### src/rtl/ps2_host_tx.sv
// rtl/ps2_host_tx.sv - PS/2 host-to-device command byte transmitter (open-collector pull-low enables)
// Optional NACK detection on the device ack bit: define PS2_TX_ACK_CHK_EN.
`timescale 1ns/1ps
module ps2_host_tx #(
  parameter int unsigned INHIBIT_CYCLES = 5000,
  parameter int unsigned TIMEOUT_CYCLES = 750000
) (
  input  logic       clk,
  input  logic       rst,
  input  logic       ps2_clk_in,
  input  logic       ps2_data_in,
  output logic       ps2_clk_oe,
  output logic       ps2_data_oe,
  input  logic [7:0] tx_data,
  input  logic       tx_valid,
  output logic       tx_ready,
  output logic       busy,
  output logic       done,
  output logic       err
);

  typedef enum logic [2:0] {
    S_IDLE, S_INHIBIT, S_REQ, S_DATA, S_ACK, S_WAIT_IDLE
  } state_t;

  localparam logic [19:0] INHIBIT_LAST = 20'(INHIBIT_CYCLES - 1);
  localparam logic [19:0] TIMEOUT_LAST = 20'(TIMEOUT_CYCLES - 1);

  state_t      state_q, state_d;
  logic [19:0] cnt_q, cnt_d;
  logic [9:0]  shift_q, shift_d;
  logic [3:0]  bit_cnt_q, bit_cnt_d;
  logic [2:0]  clk_sync_q, clk_sync_d;
  logic [1:0]  data_sync_q, data_sync_d;
  logic        clk_oe_q, clk_oe_d;
  logic        data_oe_q, data_oe_d;
  logic        ready_q, ready_d;
  logic        done_q, done_d;
  logic        err_q, err_d;
  logic        nack_q, nack_d;
  logic        clk_s, data_s, fall, timed, timeout;

  always_comb begin
    clk_sync_d  = {clk_sync_q[1:0], ps2_clk_in};
    data_sync_d = {data_sync_q[0], ps2_data_in};
    clk_s       = clk_sync_q[1];
    data_s      = data_sync_q[1];
    fall        = clk_sync_q[2] & ~clk_sync_q[1];
    timed       = (state_q == S_REQ) || (state_q == S_DATA) ||
                  (state_q == S_ACK) || (state_q == S_WAIT_IDLE);
    timeout     = timed && (cnt_q == TIMEOUT_LAST);
  end

  always_comb begin
    state_d   = state_q;
    cnt_d     = cnt_q;
    shift_d   = shift_q;
    bit_cnt_d = bit_cnt_q;
    clk_oe_d  = clk_oe_q;
    data_oe_d = data_oe_q;
    done_d    = 1'b0;
    err_d     = err_q;
    nack_d    = nack_q;

    if (timed) cnt_d = fall ? 20'd0 : cnt_q + 20'd1;

    case (state_q)
      S_IDLE: begin
        clk_oe_d  = 1'b0;
        data_oe_d = 1'b0;
        if (tx_valid && ready_q) begin
          state_d  = S_INHIBIT;
          cnt_d    = '0;
          shift_d  = {1'b1, ~^tx_data, tx_data};
          err_d    = 1'b0;
          nack_d   = 1'b0;
          clk_oe_d = 1'b1;
        end
      end
      S_INHIBIT: begin
        if (cnt_q == INHIBIT_LAST) begin
          state_d   = S_REQ;
          cnt_d     = '0;
          clk_oe_d  = 1'b0;
          data_oe_d = 1'b1;
        end else begin
          cnt_d = cnt_q + 20'd1;
        end
      end
      S_REQ: begin
        if (fall) begin
          data_oe_d = ~shift_q[0];
          shift_d   = {1'b0, shift_q[9:1]};
          bit_cnt_d = '0;
          state_d   = S_DATA;
        end
      end
      S_DATA: begin
        // Fall 10 shifts out the stop bit, which releases the data line.
        if (fall) begin
          data_oe_d = ~shift_q[0];
          shift_d   = {1'b0, shift_q[9:1]};
          bit_cnt_d = bit_cnt_q + 4'd1;
          if (bit_cnt_q == 4'd8) state_d = S_ACK;
        end
      end
      S_ACK: begin
        if (fall) begin
`ifdef PS2_TX_ACK_CHK_EN
          nack_d = data_s;
`else
          nack_d = 1'b0;
`endif
          state_d = S_WAIT_IDLE;
        end
      end
      S_WAIT_IDLE: begin
        if (clk_s && data_s) begin
          done_d  = 1'b1;
          err_d   = nack_q;
          state_d = S_IDLE;
        end
      end
      default: state_d = S_IDLE;
    endcase

    if (timeout) begin
      clk_oe_d  = 1'b0;
      data_oe_d = 1'b0;
      err_d     = 1'b1;
      done_d    = 1'b1;
      state_d   = S_IDLE;
    end

    // Ready rises only one cycle after the done pulse, and drops on accept.
    ready_d = (state_q == S_IDLE) && (state_d == S_IDLE);
  end

  always_ff @(posedge clk) begin
    if (!rst) begin
      state_q     <= S_IDLE;
      cnt_q       <= '0;
      shift_q     <= '0;
      bit_cnt_q   <= '0;
      clk_sync_q  <= 3'b111;
      data_sync_q <= 2'b11;
      clk_oe_q    <= 1'b0;
      data_oe_q   <= 1'b0;
      ready_q     <= 1'b1;
      done_q      <= 1'b0;
      err_q       <= 1'b0;
      nack_q      <= 1'b0;
    end else begin
      state_q     <= state_d;
      cnt_q       <= cnt_d;
      shift_q     <= shift_d;
      bit_cnt_q   <= bit_cnt_d;
      clk_sync_q  <= clk_sync_d;
      data_sync_q <= data_sync_d;
      clk_oe_q    <= clk_oe_d;
      data_oe_q   <= data_oe_d;
      ready_q     <= ready_d;
      done_q      <= done_d;
      err_q       <= err_d;
      nack_q      <= nack_d;
    end
  end

  assign ps2_clk_oe  = clk_oe_q;
  assign ps2_data_oe = data_oe_q;
  assign tx_ready    = ready_q;
  assign busy        = ~ready_q;
  assign done        = done_q;
  assign err         = err_q;

endmodule

### config.mk
export PLATFORM = ihp-sg13g2
export DESIGN_NAME = ps2_host_tx
export DESIGN_NICKNAME = d
export VERILOG_FILES = /design/src/rtl/ps2_host_tx.sv
export SDC_FILE = /design/constraint.sdc
export NUM_CORES = 1
export LEC_CHECK = 0
export CORE_ASPECT_RATIO = 0.7
export CORE_MARGIN = 24
export CORE_UTILIZATION = 40
export DETAILED_ROUTE_END_ITERATION = 6
export DONT_BUFFER_PORTS = 1
export PLACE_DENSITY_LB_ADDON = 0.3
export SYNTH_ARGS = -nofsm -noshare
export SYNTH_HDL_FRONTEND = slang
export SYNTH_SLANG_ARGS = --single-unit
### constraint.sdc
create_clock -name clk -period 2.85 [get_ports clk]
set_input_delay 0.1425 -clock clk [delete_from_list [all_inputs] [get_ports clk]]
set_output_delay 0.1425 -clock clk [all_outputs]
set_load 0.02 [all_outputs]
# Word-level counts from Yosys, hierarchy flattened
# Cells that the tools add are included.
# word_totals
out_inout_bits	6
word_cells	94
reg_bits	48
input_bits	13
# op_classes
add_sub_neg	2
n_eq_ne	16
n_bitwise	5
muxes	35
reduce_logical	24
# op_table
cell	n
$mux W20	4
$pmux W20 S2	1
$mux W3	8
$add A20 B1 Y20 const B	1
$eq A20 B13 Y1 const B	1
$eq A20 B20 Y1 const B	1
$mux W10	2
$pmux W10 S2	1
$pmux W3 S6	1
$reduce_and A3 Y1	5
$mux W1	11
$ne A2 B2 Y1 const B	5
$mux W4	2
$pmux W4 S2	1
$reduce_bool A2 Y1	4
$reduce_xnor A8 Y1	1
$eq A3 B2 Y1 const B	2
$eq A3 B3 Y1 const B	2
$logic_not A3 Y1	2
$pmux W1 S2	3
$reduce_bool A3 Y1	2
$add A4 B1 Y4 const B	1
$eq A4 B4 Y1 const B	1
$logic_and A1 B1 Y1	4
10 further kinds	16

# Depth between registers and ports, before layout
# Gate-level depths: netlist of run 1.
# depth
word_depth	8
depth_mapped	7
depth_no_buf	5

# Least setup slack after synthesis of run 1
# Ideal clock, no wire load.
# synth_timing
path_kind	register to register
start	register cnt_q[5]
end	register cnt_q[13]
path_stages_with_launch	6
n_path_buf	0
synth_period_minus_slack_ns	1.134
slack_ns	1.716
required_ns	2.733
t_arrival_ns	1.017
setup_time_ns	0.117
cell_sequence	dfrbpq_1 > nand4_1 > nor4_1 > nor2b_1 > mux2_2 > and2_1
# synth_via
elab_chain_cells	5
elab_cells_between_ends	7
cone_classes	add/sub: 1; eq/ne: 1; mux: 5
# synth_lines
element	line	text
start: declaration	30	logic [19:0] cnt_q, cnt_d;
start signal: assignment	155	cnt_q <= cnt_d;
$add A20 B1 Y20	65, 87	
$mux W20 (2 in a row)	65	if (timed) cnt_d = fall ? 20'd0 : cnt_q + 20'd1;
$mux W20	71	if (tx_valid && ready_q) begin
$pmux W20 S2 *	67	case (state_q)
# Every way passes the cells marked *; elsewhere a longest branch is shown, timed or not.
# A chain may end at the register's enable or synchronous reset.

# Worst setup path after layout of run 1
# layout_timing
start	register state_q[2]
end	register cnt_q[19]
# layout_via
elab_chain_cells	7
elab_cells_between_ends	12
cone_classes	eq/ne: 5; mux: 3; reduce/logical: 4
# layout_lines
element	line	text
start: declaration	29	state_t state_q, state_d;
start signal: assignment	154	state_q <= state_d;
$eq A3 B2 Y1	49	timed = (state_q == S_REQ) || (state_q == S_DATA) ||
$logic_or A1 B1 Y1 (2 in a row)	49	
$logic_or A1 B1 Y1	50	(state_q == S_ACK) || (state_q == S_WAIT_IDLE);
$mux W20	65	
$mux W20	71	
$pmux W20 S2 *	67	
# Marks and branches as above.

==> results.yml, run 1 <==
synth:
  ys_top_cells_by_area: "dfrbpq_1 (45%), nor2_1 (4.1%), a221oi_1 (4.0%)"
  yosys.area_share.xor_xnor: 0.0285
  avgSynthCellArea_um2: 15.3
  muxShareOfSynthArea: 0.0182
  synth.distinct_cells: 33
  yosys.area_share.simple: 0.322
  synth-seq-cells: 47
  netlist.area_leader.share: 0.453
  yosysWarnings: 1
  synth_comb_area_leader: "simple AND/OR/NAND/NOR gates"
  synth_top_area_cell: "dfrbpq_1"
  synth_compound_gate_area_share: 0.138
  synth_flop_cell: "dfrbpq_1"
  syn_inst: 333
  syn_area_um2: 5090
  ys_seq_area_frac: 0.453
floorplanning:
  die-width_um: 183
  io_pins: 19
  die_h_um: 142
  rows: 24
  taps: 0
  dieArea_um2: 26000
  coreArea_um2: 12200
  start_util: 0.417
clock_tree:
  clk_latency_ps: 230
  cts_setup_buffers: 0
  cts_buffers: 9
  cts_sinks: 47
  cts_root_buffer: "buf_4"
  clk_pin_slew_worst_paths_ps: 50
  cts_max_level: 3
  cts_tree: "done"
  clock_path_buffers: 2
worst_setup_path:
  end_kind: "flip-flop"
  path_max_fanout: 8
  cp-start-kind: "flip-flop"
  worstPathRequired_ps: 2960
  worstReg2RegStart: "state_q[2]"
  worstPathArrival_ps: 1650
  reg2reg_to: "cnt_q[19]"
  reg2regPathDepth: 7
  crit_type: "reg2reg"
  cp_cell_sequence: "buf_1 -> xor2_1 -> nand3_1 -> nand2_2 -> buf_1 -> nand4_1 -> nand3_1"
  ff2ff_setup_slack_ps: 1310
  crit_slowest_cell: "nand3_1"
  worstSetupEndpoint: "cnt_q[19]"
  max_stage_delay_ps: 320
  critical_path.startpoint: "state_q[2]"
sta:
  fin_crit_ps: 1540
  hold_viol_final: 0
  finalCritPeriodShare: 0.539
  max-slew-margin-rel: 0.823
  slew_viol_final: 0
  finClkSkew_ps: 6.77
  fmax_mhz: 651
  finalSetupViolCount: 0
  worst_pin_slew_ps: 443
  setup_tns_ps: 0
  grt_setup_unrepaired: "false"
  drv_fanout: 0
drt:
  ant_nets: 0
  routed_wl_mm: 9.22
  first_iter_violations: 118
  via_per_inst: 6.23
  wl_per_cell_um: 23.4
  drtPass1Iterations: 4
  route.vias.total: 2455
  post-route-drc-count: 0
placed_design:
  gp_congestion: 0.470
  port_buffers: 0
  hpwl_mm: 7.17
run:
  drv_cap: 0
min_path:
  hp-class: "in2reg"
global_route:
  grt_pass1_vias: 2518
  grt_usage: 0.0514
  antenna_found_initial: 0
  gr-total-overflow: 0
  grt_max_degree: 9
  grt_pass1_wl_mm: 15.4
power:
  finalPower_mw: 1.29
  powerDensity_nw_per_um2: 230
  irDropWorstVdd_uv: 2630
  p_leak_nw: 424
cells_and_area:
  final_cell_mix: "dfrbpq_1 (47), tiehi (47), nor2_1 (29)"
  antennaDiodeCount: 0
  drive_gt1_frac: 0.0406
  final_net_count: 408
  area_growth_pct: 10.0
outcome:
  status: "finished, final reports clean"
[what timing repair did]
| item | in CTS | in global routing |
|---|---|---|
| hold buffers | 3 | 0 |
| hold endpoints to repair | 6 | 0 |
| gates resized for setup | 0 | 0 |
[report_power, final]
part,total (mW),internal (mW),switching (mW)
Combinational,0.108,0.0430,0.0653
Clock,0.257,0.117,0.139
Sequential,0.924,0.911,0.0123
Total,1.29,1.07,0.217
[worst max-delay path: cells and delay by family (launching register included)]
family	cells	cell delay (ps)
XOR/XNOR	1	200
flip-flops	1	260
AND/OR/NAND/NOR	4	610
buffers and inverters	2	350
[registers in the layout, indices dropped and copies added, names as in the netlist, 2 cells and up]
register	cells
clk_sync_q	3
state_q	3
shift_q	10
cnt_q	20
bit_cnt_q	4
data_sync_q	2
[cell type report]
type                            instances  area (um2)
Clock buffer                            9         131
Sequential cell                        47        2300
Multi-Input combinational cell        258        2580
Fill cell                             770        6600
Timing Repair Buffer                   20         172
Tie cell                               47         341
Inverter                               12        65.3
Clock inverter                          1        5.44
[routing by layer]
metal	up-vias	wire length (um)	track usage
Metal5	-	12	0
Metal1	1307	-	-
Metal3	52	4670	0.0940
Metal4	2	254	0.000531
Metal2	1094	4280	0.113
[Yosys cell counts, types with 12 or more instances]
cell type and number:
inv_1 12, a21oi_1 22, nand3_1 18, nand2b_1 15, nor2b_1 17, dfrbpq_1 47
nand2_1 27, nor3_1 18, o21ai_1 18, a221oi_1 14, nand4_1 17, nor2_1 29
[worst min-delay path by stage]
| stage | start | endpoint | slack (ps) | depth (start not counted) |
|---|---|---|---|---|
| after floorplan | ps2_clk_in | clk_sync_q[0] | 240 | 1 |
| after CTS | rst | cnt_q[6] | 8 | 2 |
| after detailed placement | rst | data_sync_q[1] | 230 | 1 |
| after global placement | rst | data_sync_q[1] | 230 | 1 |
| final | rst | cnt_q[6] | 20 | 2 |
| after global routing | rst | cnt_q[6] | 0.9 | 2 |
[kinds of logic after synthesis]
kind of cell,Yosys count
buffers and inverters,27
muxes,5
xor gates and xnor gates,10
AOI/OAI and AO/OA,66
other,1
DFF,47
and+or+nand+nor,177
[stage by stage]
stage | instance area (um2) | setup WS [ps] | hold slack, ps | instances | util
floorplan | 5420 | 1720 | 239 | 379 | -
global placement | 5410 | 1390 | 232 | 381 | 0.444
detailed placement | 5410 | 1340 | 234 | 381 | 0.444
CTS | 5600 | 1310 | 8.20 | 394 | 0.459
global route | 5600 | 1130 | 0.907 | 394 | 0.459
finish | 5600 | 1310 | 16.5 | 394 | 0.459
(Power assumes the default switching activity.)
==> run 2, diff against run 1 <==
--- a/config.mk
+++ b/config.mk
@@ -5,6 +5,7 @@
 export SDC_FILE = /design/constraint.sdc
 export NUM_CORES = 1
 export LEC_CHECK = 0
+export ABC_AREA = 1
 export CORE_ASPECT_RATIO = 0.7
 export CORE_MARGIN = 24
 export CORE_UTILIZATION = 40
==> constraint.sdc (replaced) <==
create_clock -name clk -period 1.58 [get_ports clk]
set_input_delay 0.079 -clock clk [delete_from_list [all_inputs] [get_ports clk]]
set_output_delay 0.079 -clock clk [all_outputs]
set_load 0.02 [all_outputs]
==> results.yml, run 2 <==
placed_design:
  pre_cts_slack_ps: 34.5
  port_buffers: 0
  dp_cells: 377
  hpwl_mm: 6.34
  gp_congestion: 0.456
cells_and_area:
  instances_no_fill: 402
  largest-register: "cnt_q"
  antennaDiodeCount: 0
  final_cell_mix: "tiehi (47), dfrbpq_1 (44), inv_1 (42), a21oi_1 (42), nand2_1 (36)"
  reg_top3: "cnt_q: 20 flops, shift_q: 10 flops, bit_cnt_q: 4 flops"
  largest_register_ffs: 20
  final_common_cell: "tiehi"
  area_growth_pct: 17.8
  drive_gt1_frac: 0.0721
  final_net_count: 416
  fillers: 692
floorplanning:
  rows: 23
  start_util: 0.414
  coreArea_um2: 11100
  dieArea_um2: 24300
  die-width_um: 176
  io_pins: 19
  die_h_um: 138
  taps: 0
worst_setup_path:
  worstPathArrival_ps: 1700
  cp_num_buf_inv: 2
  reg2reg_to: "cnt_q[16]"
  worstPathRequired_ps: 1690
  max_stage_delay_ps: 210
  cp-start-kind: "flip-flop"
  cp_cell_sequence: "nand3_1 -> nor3_2 -> nand4_1 -> nor3_2 -> nand4_1 -> buf_2 -> nor3_2 -> buf_2 -> a21oi_2 -> o21ai_1 -> a21oi_1"
  end_kind: "flip-flop"
  crit_type: "reg2reg"
  crit_slowest_cell: "dfrbpq_2"
  path_max_fanout: 4
  crit_family: "simple AND/OR/NAND/NOR gates"
  critPathMostFrequentCell: "nor3_2"
  worstReg2RegStart: "cnt_q[1]"
  reg2regPathDepth: 11
  ff2ff_setup_slack_ps: -10
power:
  p_leak_nw: 370
  powerDensity_nw_per_um2: 426
  irDropWorstVdd_uv: 6320
global_route:
  antenna_found_initial: 0
  grt_pass1_vias: 2244
  grt_usage: 0.0463
  grt_pass1_wl_mm: 13.1
  gr-total-overflow: 0
  grt_max_degree: 18
synth:
  synth-seq-cells: 47
  syn_area_um2: 4620
  yosysMostFrequentCell: "dfrbpq_1"
  synth.distinct_cells: 24
  netlist.area_leader.share: 0.499
  avgSynthCellArea_um2: 14.8
  synth_common_cells: "dfrbpq_1 (47), a21oi_1 (43), inv_1 (42), nand2_1 (37), o21ai_1 (25)"
  ys_seq_area_frac: 0.499
  yosysWarnings: 1
  synth_top_area_cell: "dfrbpq_1"
  ys_top_cells_by_area: "dfrbpq_1 (50%), a21oi_1 (8.4%), nand2_1 (5.8%)"
  syn_inst: 313
  synth_flop_cell: "dfrbpq_1"
clock_tree:
  cts_buffers: 9
  clk_latency_ps: 230
  cts_tree: "done"
  cts_max_level: 3
  cts_sinks: 47
  clk_pin_slew_worst_paths_ps: 50
  cts_root_buffer: "buf_4"
  clock_path_buffers: 2
sta:
  grt_setup_unrepaired: "true"
  worst_pin_slew_ps: 314
  hold_viol_final: 0
  fin_crit_ps: 1590
  fin_ws_ps: -15.0
  finalCritPeriodShare: 1.01
  whs_ps: 21.0
  fmax_mhz: 627
  finalSetupViolCount: 2
  finClkSkew_ps: 6.96
  drv_fanout: 0
  slew_viol_final: 0
  max-slew-margin-rel: 0.875
  setup_tns_ps: -23.6
min_path:
  worstHoldStart: "rst"
  hp-class: "in2reg"
  min_to: "ps2_clk_oe"
  hold_path_depth: 2
run:
  drv_cap: 0
drt:
  first_iter_violations: 112
  route.vias.total: 2301
  wl_per_cell_um: 20.8
  post-route-drc-count: 0
  drtPass1Iterations: 4
  routed_wl_mm: 8.37
  ant_nets: 0
  via_per_inst: 5.72
outcome:
  status: "finished with violations"
  violations: "setup timing"
run 2: area by class of cell:
class                           count  area [um2]  share of cell area
Multi-Input combinational cell    214        2030               0.373
Inverter                           42         230              0.0424
Clock buffer                        9         131              0.0240
Tie cell                           47         341              0.0627
Timing Repair Buffer               42         392              0.0721
Sequential cell                    47        2310               0.424
Clock inverter                      1        5.44             0.00100
run 2: kinds of logic after synthesis:
logic type / synth area share
buf+inv: 0.0652
simple gates: 0.235
xor+xnor: 0.0251
flops: 0.499
other cells: 0.00157
compound gates: 0.175
run 2: timing repair:
item                                    4_1_cts  5_1_grt
hold endpoints to repair                     21        0
setup buffers                                 0        5
hold buffers                                  7        0
resized for setup                             0        8
endpoints found under the setup margin        0       12
run 2: how the worst max path moves through the flow:
stage / cells after the start / slack, ps / from / endpoint
after floorplan: 10 / 4 / cnt_q[0] / cnt_q[18]
after global placement: 10 / 90 / cnt_q[0] / cnt_q[18]
after detailed placement: 10 / 30 / cnt_q[0] / cnt_q[18]
after CTS: 10 / 0.5 / cnt_q[0] / cnt_q[18]
after global routing: 11 / -90 / cnt_q[1] / cnt_q[16]
final: 11 / -10 / cnt_q[1] / cnt_q[16]
run 2: metal layers:
layer | wire length [um] | share of wire | track usage
Metal3 | 4160 | 0.50 | 0.0847
Metal5 | 24 | 0.0029 | 0
Metal2 | 4000 | 0.48 | 0.102
Metal4 | 184 | 0.022 | 0
run 2: metrics by stage:
step	utilization	area (um2)	power, mW
after floorplan	-	4950	1.81
final	0.488	5440	2.32
after global routing	0.488	5440	2.40
after detailed placement	0.457	5090	1.85
after CTS	0.479	5340	2.33
after global placement	0.457	5090	1.85
run 2: power breakdown:
| part | internal [mW] | switching (mW) | total (mW) |
|---|---|---|---|
| Combinational | 0.0760 | 0.119 | 0.195 |
| Sequential | 1.64 | 0.0193 | 1.66 |
| Clock | 0.211 | 0.249 | 0.461 |
| Total | 1.93 | 0.387 | 2.32 |
